File: config.mk
export PLATFORM = ihp-sg13g2
export DESIGN_NAME = add_seq_ctrl
export DESIGN_NICKNAME = d
export VERILOG_FILES = /design/src/rtl/add_seq_ctrl.sv
export SDC_FILE = /design/constraint.sdc
export NUM_CORES = 1
export LEC_CHECK = 0
export BUFFER_PORTS_ARGS = -buffer_cell sg13g2_buf_4
export CAP_MARGIN = 5
export CORE_UTILIZATION = 28
export DETAILED_ROUTE_END_ITERATION = 7
export GPL_ROUTABILITY_DRIVEN = 0
export GPL_TIMING_DRIVEN = 0
export MAX_ROUTING_LAYER = Metal4
export PLACE_DENSITY = 0.55
export SLEW_MARGIN = 20
export SYNTH_ARGS = -nofsm -noshare
export SYNTH_HDL_FRONTEND = slang
export SYNTH_SLANG_ARGS = --single-unit
File: constraint.sdc
create_clock -name clk -period 1.1 [get_ports clk]
set_input_delay 0.22 -clock clk [delete_from_list [all_inputs] [get_ports clk]]
set_output_delay 0.22 -clock clk [all_outputs]
set_load 0.005 [all_outputs]
File: src/rtl/add_seq_ctrl.sv
// Serial adder: one WIDTH-bit slice per cycle, LSB first; result valid NSLICE cycles after accept, held until out_ready.
// Accepts only in IDLE (in_ready low in RUN/DONE). ADD_SEQ_SUB_EN adds a sub input for a-b.
module add_seq_ctrl #(
  parameter int WIDTH  = 4,
  parameter int NSLICE = 4
) (
  input  logic                    clk,
  input  logic                    rst_n,
  input  logic                    in_valid,
  output logic                    in_ready,
  input  logic [WIDTH*NSLICE-1:0] a,
  input  logic [WIDTH*NSLICE-1:0] b,
`ifdef ADD_SEQ_SUB_EN
  input  logic                    sub,
`endif
  output logic                    out_valid,
  input  logic                    out_ready,
  output logic [WIDTH*NSLICE-1:0] sum,
  output logic                    cout,
  output logic                    busy
);

  localparam int OPW = WIDTH * NSLICE;
  localparam int CW  = (NSLICE > 1) ? $clog2(NSLICE) : 1;

  typedef enum logic [1:0] {IDLE, RUN, DONE} state_t;

  state_t         r_state;
  state_t         w_state_nxt;
  logic [OPW-1:0] r_a_sh;
  logic [OPW-1:0] r_b_sh;
  logic [OPW-1:0] r_sum;
  logic           r_carry;
  logic           r_cout;
  logic           r_out_valid;
  logic [CW-1:0]  r_cnt;
  logic [WIDTH:0] w_add;
  logic [OPW-1:0] w_sum_nxt;
  logic           w_accept;
  logic           w_last;
  logic           w_sub;

`ifdef ADD_SEQ_SUB_EN
  assign w_sub = sub;
`else
  assign w_sub = 1'b0;
`endif

  assign w_accept = in_valid && (r_state == IDLE);
  assign w_last   = (r_state == RUN) && (r_cnt == CW'(NSLICE - 1));
  assign w_add    = {1'b0, r_a_sh[WIDTH-1:0]} + {1'b0, r_b_sh[WIDTH-1:0]}
                  + {{WIDTH{1'b0}}, r_carry};

  // Each slice enters at the top so the first one lands in the LSBs after NSLICE shifts.
  generate
    if (NSLICE == 1) begin : g_single
      assign w_sum_nxt = w_add[WIDTH-1:0];
    end else begin : g_multi
      assign w_sum_nxt = {w_add[WIDTH-1:0], r_sum[OPW-1:WIDTH]};
    end
  endgenerate

  always_ff @(posedge clk or negedge rst_n) begin
    if (!rst_n) r_state <= IDLE;
    else        r_state <= w_state_nxt;
  end

  always_comb begin
    w_state_nxt = r_state;
    case (r_state)
      IDLE:    if (in_valid)  w_state_nxt = RUN;
      RUN:     if (w_last)    w_state_nxt = DONE;
      DONE:    if (out_ready) w_state_nxt = IDLE;
      default:                w_state_nxt = IDLE;
    endcase
  end

  always_ff @(posedge clk or negedge rst_n) begin
    if (!rst_n) begin
      r_a_sh      <= '0;
      r_b_sh      <= '0;
      r_sum       <= '0;
      r_carry     <= 1'b0;
      r_cout      <= 1'b0;
      r_out_valid <= 1'b0;
      r_cnt       <= '0;
    end else if (w_accept) begin
      // Subtraction is a + ~b + 1: invert b on capture and seed the carry.
      r_a_sh  <= a;
      r_b_sh  <= w_sub ? ~b : b;
      r_carry <= w_sub;
      r_cnt   <= '0;
    end else if (r_state == RUN) begin
      r_a_sh  <= r_a_sh >> WIDTH;
      r_b_sh  <= r_b_sh >> WIDTH;
      r_carry <= w_add[WIDTH];
      r_cnt   <= r_cnt + 1'b1;
      r_sum   <= w_sum_nxt;
      if (w_last) begin
        r_cout      <= w_add[WIDTH];
        r_out_valid <= 1'b1;
      end
    end else if ((r_state == DONE) && out_ready) begin
      r_out_valid <= 1'b0;
    end
  end

  assign in_ready  = (r_state == IDLE);
  assign busy      = (r_state != IDLE);
  assign out_valid = r_out_valid;
  assign sum       = r_sum;
  assign cout      = r_cout;

endmodule

==> summary.md, run 1 <==
| Metric | Value |
|---|---|
| Worst-Skew Late Latency | `0.24 ns` |
| Hold Crit Start | `a[13]` |
| YS warnings | `1` |
| Setup WS pre-CTS | `-0.221 ns` |
| Core Rows | `33` |
| CTS sink cnt | `55` |
| Remaining DRCs | `0` |
| Hold WC Path Type | `in -> reg` |
| Max VDD drop | `between 0.04 and 0.05 V` |
| Crit path from | `r_state[0]$_DFFE_PN0P_` |
| Dpl hpwl | `between 6 and 7 mm` |
| Pre-Repair DR Iteration Count | `4` |
| Initial antenna violation count | `0` |
| Largest net degree at the start of global routing | `9` |
| Vias in the first global route | `approximately 2100` |
| RR Endpoint | `sum[6]$_DFFE_PN0P_` |
| Post-layout util | `a little over a third` |
| DR WL/cell | `27.4 um` |
| Status | `completed` |
| Initial core utilization | `between 20% and 30%` |
| Slew Viols, Final | `0` |
| # IOs | `56` |
| Cts bufs inserted | `9` |
| Syn Inst Count | `around 230` |
| Nets | `360` |
| DRT iter0 DRCs | `between 60 and 70` |
| Post-synth cell types | `23` |
| Die height | `about 160 um` |
| Commonest non-fill, non-tap cell in the layout | `nand2_1` |
| Filler instances | `~1000` |
| MaxCap Viol Count | `0` |
| Syn_area_per_cell | `about 19 um2` |
| P_leak | `between 600 and 700 nW` |
| TritonCTS clock tree | `built` |
| Core footprint | `about 16000 um2` |
| Final Hold Vio Count | `0` |
| Area Growth Syn to Fin | `26.1%` |
| Die width | `between 150 and 200 um` |
| Worst-Margin Slew | `between 0.2 and 0.25 ns` |
| Reg-to-reg slack, setup | `just under 0.07 ns` |
| Worst EP required | `between 1 and 1.5 ns` |
| Hold buffer count at CTS | `0` |
| Tmin final | `1.03 ns` |
| Clock tree root buffer cell | `buf_4` |
| Vias | `1892` |
| Clock Path Buffers | `2` |
| Worst-path clk slew | `about 0.050 ns` |
| Antenna cell count | `0` |
| Clk_skew | `approximately 0.0049 ns` |
| Vias per cell | `approximately 5.9` |
| Relative slew slack | `between 90% and 100%` |
| Crit-path cells | `nor2b_1, buf_2, buf_4, buf_2, buf_4, mux2_1` |
| Crit. End Element | `register` |
| #FFs+latches synth | `55` |
| First-pass GRT wire length | `13.7 mm` |
| Max-fanout violation count | `0` |
| RSZ-0062 raised after global routing | `no` |
| Die area | `~26000 um2` |
| Max Freq | `about 0.97 GHz` |
| Worst R2R Path Depth | `6` |
| Final setup viols | `0` |
| Startpoint Class | `register` |
| Post-route clock period utilization | `~94%` |
| Post-layout worst setup margin | `~0.068 ns` |
| CP Max Fanout | `8` |
| Worst path slowest cell | `dfrbpq_2` |
| WS Path Type | `reg -> reg` |
| # port buffers | `55` |
| Slowest stage delay, CP | `approximately 0.21 ns` |
| Sequential area share after synthesis | `60.4%` |
| Synthesized cell area | `4470 um2` |
| Antenna Nets Post-Route | `0` |
| Tapcell Cnt | `0` |
| Htree depth | `3` |
| Routed WL | `roughly 8.8 mm` |
| Critical Path AT | `1.16 ns` |
| Commonest cells after routing, fill and taps aside | `71 x nand2_1, 70 x buf_4, 53 x dfrbpq_1` |
| Grt ovf | `0` |
| Syn Nets | `between 200 and 300` |
| Power per cell area | `1410 nW/um2` |
| Worst Setup EP | `sum[6]$_DFFE_PN0P_` |
| R2r startpoint | `r_state[0]$_DFFE_PN0P_` |
| Total GRT Usage | `under 10%` |
| Layout cell share with drive strength beyond 1 | `a little over a quarter` |
## registers in the layout, indices dropped and copies added (netlist names)
register   cells
r_cnt          2
r_state        2
r_carry        1
r_a_sh        16
out_valid      1
r_b_sh        16
sum           16
cout           1
## layout make-up
cell class	instances	area [um2]	share of cell area, %
Multi-Input combinational cell	164	1610	28.6
Timing Repair Buffer	79	1030	18.2
Inverter	2	10.9	0.193
Clock inverter	1	5.44	0.0967
Clock buffer	9	131	2.32
Buffer	13	152	2.71
Sequential cell	55	2700	47.9
## routing by layer
metal	vias up	wire [um]	GRT usage (%)
Metal5	-	0	-
Metal4	0	19	0
Metal3	6	4340	8.45
Metal2	851	4480	10.8
Metal1	1035	-	-
## cell usage after synthesis
master,n,area [um2]
nand2_1,71,515
dfrbpq_1,55,2690
a22oi_1,25,271
o21ai_1,18,163
mux2_1,14,254
a21o_1,5,63.5
a21oi_1,5,45.4
buf_1,5,36.3
buf_2,5,45.4
xnor2_1,5,72.6
buf_8,3,70.8
nor2_1,3,21.8
nor2b_1,3,27.2
xor2_1,3,43.5
and2_1,2,18.1
inv_1,2,10.9
nand2b_1,2,18.1
nor2_2,2,21.8
or2_1,2,18.1
and3_1,1,12.7
nand3_1,1,9.07
nor3_2,1,16.3
or4_1,1,14.5
## report_power, final
| group | total, mW | switching (mW) | internal [mW] |
|---|---|---|---|
| clock | 0.728 | 0.423 | 0.305 |
| sequential | 4.43 | 0.422 | 4.01 |
| combinational | 2.77 | 1.22 | 1.56 |
| total | 7.93 | 2.06 | 5.87 |
## worst min path at each step
stage	endpoint	slack, ns	depth (start not counted)
4_1_cts	r_a_sh[13]$_DFFE_PN0P_	0.12	3
2_1_floorplan	r_a_sh[10]$_DFFE_PN0P_	0.27	2
3_5_place_dp	r_a_sh[8]$_DFFE_PN0P_	0.28	2
5_1_grt	r_b_sh[13]$_DFFE_PN0P_	0.11	3
3_3_place_gp	r_a_sh[11]$_DFFE_PN0P_	0.28	2
6_report	r_a_sh[13]$_DFFE_PN0P_	0.13	3
## through the flow
step | hold WS, ns | setup TNS [ns] | cells | cell area (um2) | total power, mW
after floorplan | 0.267 | 0 | 234 | 4470 | 6.01
after global placement | 0.276 | 0 | 289 | 5260 | 6.98
after detailed placement | 0.280 | -5.76 | 310 | 5420 | 7.13
after CTS | 0.121 | 0 | 322 | 5600 | 7.96
after global routing | 0.106 | 0 | 323 | 5630 | 8.40
final | 0.133 | 0 | 323 | 5630 | 7.93
## cells by family after synthesis
group                     share of synthesized area [%]
xor gates and xnor gates                           2.60
and+or+nand+nor                                    15.5
buffers and inverters                              3.66
AOI/OAI and AO/OA                                  12.2
DFF                                                60.4
muxes                                              5.69
## timing repair
action / in CTS / in global routing
gates resized for setup: 11 / 8
setup buffers: 2 / 1
pin swaps: 1 / 1
setup endpoints to repair: 35 / 37
## critical path, delay by kind of cell, from the launching register on
family                 cells  cell delay [ns]
AND/OR/NAND/NOR            1             0.10
buffers and inverters      4             0.44
flip-flops                 1             0.21
multiplexers               1             0.17
Note: power is estimated with default switching activity, not from simulation.
==> run 2, diff against run 1 <==
Settings changed: CORE_ASPECT_RATIO set to 0.9, SLEW_MARGIN 20 to 0.
==> summary.md, run 2 (synthesis gave the netlist of run 1 again) <==
| Metric | Value |
|---|---|
| TritonCTS clock tree | `built` |
| Worst EP required | `1.20 ns` |
| DRT iter0 DRCs | `just under 60` |
| Post-layout util | `between 30% and 40%` |
| Tot Pwr | `7.92 mW` |
| Relative slew slack | `about nine tenths` |
| Top Layer Used | `Metal4` |
| Max-fanout violation count | `0` |
| Wire length on Metal2 | `~4.5 mm` |
| Cts bufs inserted | `9` |
| # IOs | `56` |
| Post-route clock period utilization | `between 90% and 100%` |
| Worst-path clk slew | `0.05 ns` |
| Worst-Skew Late Latency | `~0.24 ns` |
| Area of the multi-input gates | `about 1600 um2` |
| Antenna Nets Post-Route | `0` |
| Area Growth Syn to Fin | `26.0%` |
| Status | `completed` |
| Vias in the first global route | `slightly above 2000` |
| Metal3 WL | `4.44 mm` |
| Routed WL | `around 9 mm` |
| Vias | `approximately 1900` |
| Commonest non-fill, non-tap cell in the layout | `nand2_1` |
| WS Path Type | `reg -> reg` |
| Htree depth | `3` |
| Antenna cell count | `0` |
| Layout cell share with drive strength beyond 1 | `between 20% and 30%` |
| Vias per cell | `5.79` |
| Pre-Repair DR Iteration Count | `4` |
| Hold Crit Start | `b[15]` |
| Post-layout worst setup margin | `0.0707 ns` |
| Hold buffer count at CTS | `0` |
| Crit. End Element | `register` |
| Nets | `approximately 360` |
| Metal4 wire len | `27 um` |
| Grt ovf | `0` |
| Remaining DRCs | `0` |
| Hold WC Path Type | `in -> reg` |
| MaxCap Viol Count | `0` |
| Startpoint Class | `register` |
| Total GRT Usage | `6.70%` |
| First-pass GRT wire length | `between 10 and 15 mm` |
| P_leak | `649 nW` |
| # port buffers | `55` |
| Filler instances | `around 1000` |
| Dpl hpwl | `approximately 7.0 mm` |
| Die area | `between 20000 and 30000 um2` |
| RSZ-0062 raised after global routing | `no` |
| Die width | `about 170 um` |
| RR Endpoint | `r_cnt[0]$_DFFE_PN0P_` |
| Max VDD drop | `0.00638 V` |
| Tmin final | `just over 1 ns` |
| Worst-Margin Slew | `approximately 0.24 ns` |
| Core Rows | `31` |
| Slew Viols, Final | `0` |
| Final setup viols | `0` |
| Die height | `155 um` |
| Storage element area | `between 2000 and 3000 um2` |
| Core footprint | `between 15000 and 20000 um2` |
| Worst R2R Path Depth | `8` |
| DR WL/cell | `27.8 um` |
| Clock tree root buffer cell | `buf_4` |
| Reg-to-reg slack, setup | `0.07 ns` |
| CP Max Fanout | `8` |
| Initial antenna violation count | `0` |
| Max Freq | `about 0.97 GHz` |
| Setup WS pre-CTS | `-0.236 ns` |
| Commonest cells after routing, fill and taps aside | `71 x nand2_1, 68 x buf_4, 52 x dfrbpq_1` |
| Hold depth | `3` |
| Critical Path AT | `~1.1 ns` |
| Final Hold Vio Count | `0` |
| Hold EP | `r_b_sh[15]$_DFFE_PN0P_` |
| Clk_skew | `0.00768 ns` |
| Hold WS | `0.139 ns` |
| Power per cell area | `1410 nW/um2` |
| Tapcell Cnt | `0` |
| Largest net degree at the start of global routing | `9` |
| CTS sink cnt | `55` |
| Setup TNS | `0 ns` |
| R2r startpoint | `r_state[0]$_DFFE_PN0P_` |
| Clock Path Buffers | `2` |
| Initial core utilization | `between 20 and 30%` |
==> run 2: cell types whose count changed in the layout (fill, tap and decap cells not counted), sizes merged <==
cell,previous run,this run
buf,101,100
==> run 2: metal layers <==
layer,vias to the layer above,GRT usage (%)
Metal5,-,-
Metal4,0,0
Metal2,831,11.0
Metal3,8,8.48
Metal1,1024,-
==> run 2: worst max-delay path, stage by stage (launching register included) <==
cell and delay, ns:
dfrbpq_2 0.21, nor2b_1 0.08, buf_2 0.07, buf_4 0.09, nor2_2 0.12, buf_8 0.10, buf_4 0.11, nand2_1 0.06
o21ai_1 0.05
==> run 2: power by group <==
part           switching (mW)  total, mW  internal, mW
registers               0.416       4.42          4.01
logic                    1.21       2.77          1.56
clock network           0.422      0.727         0.305
total                    2.05       7.92          5.87
==> run 2: what timing repair did <==
action                     4_1_cts  5_1_grt
pin swaps                        1        2
setup buffers                    1        1
setup endpoints to repair       27       37
resized for setup               11        9
hold endpoints to repair         0        0
==> run 2: layout make-up <==
class                   count  area share, %
flip-flops and latches     55           48.0
multi-input cells         164           28.6
repair buffers             78           18.1
plain buffers              13           2.80
clock buffers               9           2.32
inverters                   2          0.193
clock inverters             1         0.0967
==> run 2: how the worst max path moves through the flow <==
stage                      startpoint              endpoint  slack, ns
3_3_place_gp   r_state[1]$_DFFE_PN0P_  r_cnt[0]$_DFFE_PN0P_       0.09
4_1_cts        r_state[0]$_DFFE_PN0P_    sum[4]$_DFFE_PN0P_       0.01
3_5_place_dp   r_state[0]$_DFFE_PN0P_    sum[4]$_DFFE_PN0P_      -0.24
5_1_grt        r_state[1]$_DFFE_PN0P_  r_cnt[0]$_DFFE_PN0P_      0.001
2_1_floorplan  r_state[1]$_DFFE_PN0P_  r_cnt[0]$_DFFE_PN0P_       0.20
6_report       r_state[0]$_DFFE_PN0P_  r_cnt[0]$_DFFE_PN0P_       0.07
==> run 2: stage by stage <==
step | area, um2 | instances
2_1_floorplan | 4470 | 234
3_3_place_gp | 5260 | 289
3_5_place_dp | 5420 | 310
4_1_cts | 5590 | 321
5_1_grt | 5630 | 322
6_report | 5630 | 322
==> run 3, diff against run 2 <==
Settings changed: CAP_MARGIN 5 to not set.
Clock period 1.1 ns to 1.3 ns, I/O delays scaled along.
==> summary.md, run 3 (synthesis gave the netlist of run 1 again) <==
| Metric | Value |
|---|---|
| Status | `completed` |
| Critical Path AT | `~1.3 ns` |
| Clock Power Share | `a little under a tenth` |
| Commonest cells after routing, fill and taps aside | `71 x nand2_1, 64 x buf_4, 55 x dfrbpq_1` |
| Routed WL | `a little under 9 mm` |
| Vias | `1865` |
| First-pass GRT wire length | `13.9 mm` |
| Worst-Skew Late Latency | `between 0.2 and 0.25 ns` |
| Post-route clock period utilization | `90.2%` |
| Clock tree root buffer cell | `buf_4` |
| Die height | `155 um` |
| Cts bufs inserted | `9` |
| Final Hold Vio Count | `0` |
| Wire length on Metal2 | `4.42 mm` |
| Antenna cell count | `0` |
| Metal4 wire len | `around 70 um` |
| Gate power share | `approximately a third` |
| MaxCap Viol Count | `0` |
| Worst-Margin Slew | `0.239 ns` |
| Core Rows | `31` |
| TritonCTS clock tree | `built` |
| Relative slew slack | `between 90% and 100%` |
| Nets | `between 300 and 400` |
| Antenna Nets Post-Route | `0` |
| Largest net degree at the start of global routing | `9` |
| Dpl hpwl | `6.98 mm` |
| # port buffers | `55` |
| Hold WC Path Type | `in -> reg` |
| Max VDD drop | `0.00530 V` |
| Tapcell Cnt | `0` |
| DRT iter0 DRCs | `53` |
| Hold buffer count at CTS | `0` |
| Final setup viols | `0` |
| Area Growth Syn to Fin | `24.7%` |
| Core footprint | `15500 um2` |
| Max-fanout violation count | `0` |
| CP Max Fanout | `8` |
| P_int | `between 4 and 5 mW` |
| Filler instances | `slightly above 1000` |
| Crit. End Element | `register` |
| # IOs | `56` |
| Slew Viols, Final | `0` |
| Max Freq | `between 0.8 and 0.9 GHz` |
| DR WL/cell | `27.8 um` |
| Vias in the first global route | `between 2000 and 2500` |
| Seq pwr share | `between 50 and 60%` |
| Clk_skew | `about 0.0080 ns` |
| Startpoint Class | `register` |
| Power per cell area | `around 1200 nW/um2` |
| CTS sink cnt | `55` |
| Worst EP required | `approximately 1.4 ns` |
| Htree depth | `3` |
| Initial core utilization | `28.8%` |
| Switching part of the total | `around a quarter` |
| Post-route non-filler standard cell count | `321` |
| Initial antenna violation count | `0` |
| Clock Path Buffers | `2` |
| Tmin final | `about 1.2 ns` |
| Vias per cell | `between 5 and 6` |
| Die area | `26000 um2` |
| Remaining DRCs | `0` |
| Die width | `roughly 170 um` |
| Hold WS | `0.178 ns` |
| P_sw | `~1.7 mW` |
| WS Path Type | `reg -> reg` |
| Total GRT Usage | `6.72%` |
| Commonest non-fill, non-tap cell in the layout | `nand2_1` |
| RSZ-0062 raised after global routing | `no` |
| Layout cell share with drive strength beyond 1 | `about 25%` |
| Metal3 WL | `around 4.5 mm` |
| P_leak | `650 nW` |
| Pre-Repair DR Iteration Count | `4` |
| Grt ovf | `0` |
| Placed insts | `310` |
| Worst-path clk slew | `around 0.05 ns` |
[run 3: cell types whose count changed in the layout (fill, tap and decap cells not counted)]
cell | previous run | this run
buf_8 | 4 | 3
buf_4 | 68 | 64
dfrbpq_1 | 52 | 55
dfrbpq_2 | 3 | 0
buf_1 | 17 | 21
[run 3: path summary, 6_finish.rpt]
check | slack [ns] | to | cells after the start | startpoint
worst max-delay path | 0.13 | sum[5]$_DFFE_PN0P_ | 6 | r_state[0]$_DFFE_PN0P_
worst min-delay path | 0.18 | r_state[1]$_DFFE_PN0P_ | 2 | out_ready
worst max register to register | 0.13 | sum[5]$_DFFE_PN0P_ | 6 | r_state[0]$_DFFE_PN0P_
worst min register to register | 0.29 | r_b_sh[6]$_DFFE_PN0P_ | 2 | r_b_sh[6]$_DFFE_PN0P_
max in group asynchronous | 0.33 | r_b_sh[10]$_DFFE_PN0P_ | 4 | rst_n
min in group asynchronous | 0.39 | r_b_sh[7]$_DFFE_PN0P_ | 2 | rst_n
[run 3: cell type report]
class	instances	area, um2	area share [%]
inverter	2	10.9	0.195
buffer	13	152	2.74
multi-input combinational	164	1610	28.9
clock buffer	9	131	2.35
clock inverter	1	5.44	0.0977
sequential	55	2690	48.4
timing repair buffer	77	969	17.4
[run 3: per-layer routing]
layer | share of wire (%) | vias to the layer above | GRT usage (%)
Metal2 | 49 | 835 | 11.1
Metal5 | 0 | - | -
Metal3 | 50 | 9 | 8.51
Metal4 | 0.76 | 0 | 0
Metal1 | - | 1021 | -
[run 3: power groups by stage]
| stage | Clock (mW) | Sequential [mW] | Combinational, mW |
|---|---|---|---|
| finish | 0.616 | 3.74 | 2.26 |
| global route | 0.704 | 3.81 | 2.51 |
| CTS | 0.642 | 3.74 | 2.27 |
| detailed placement | 0 | 3.78 | 2.25 |
| global placement | 0 | 3.75 | 2.13 |
| floorplan | 0 | 3.68 | 1.40 |
[run 3: stage by stage]
step | setup TNS, ns | worst slack, ns | total power, mW | cell area [um2] | utilization (%)
6_report | 0 | 0.128 | 6.61 | 5570 | 35.9
5_1_grt | 0 | 0.0589 | 7.03 | 5570 | 35.9
4_1_cts | 0 | 0.0379 | 6.66 | 5560 | 35.8
2_1_floorplan | 0 | 0.402 | 5.09 | 4470 | -
3_5_place_dp | -0.199 | -0.0359 | 6.03 | 5420 | 34.9
3_3_place_gp | 0 | 0.283 | 5.88 | 5260 | 33.9
[run 3: worst max-delay path: stages, from the launching register on]
cell	delay [ns]
dfrbpq_1	0.24
nor2b_1	0.12
buf_2	0.08
buf_2	0.12
buf_2	0.13
buf_2	0.17
mux2_1	0.19
[run 3: timing repair]
action                     CTS  global route
setup endpoints to repair   22            24
resized for setup            1             5
pin swaps                    1             0
setup buffers                1             0
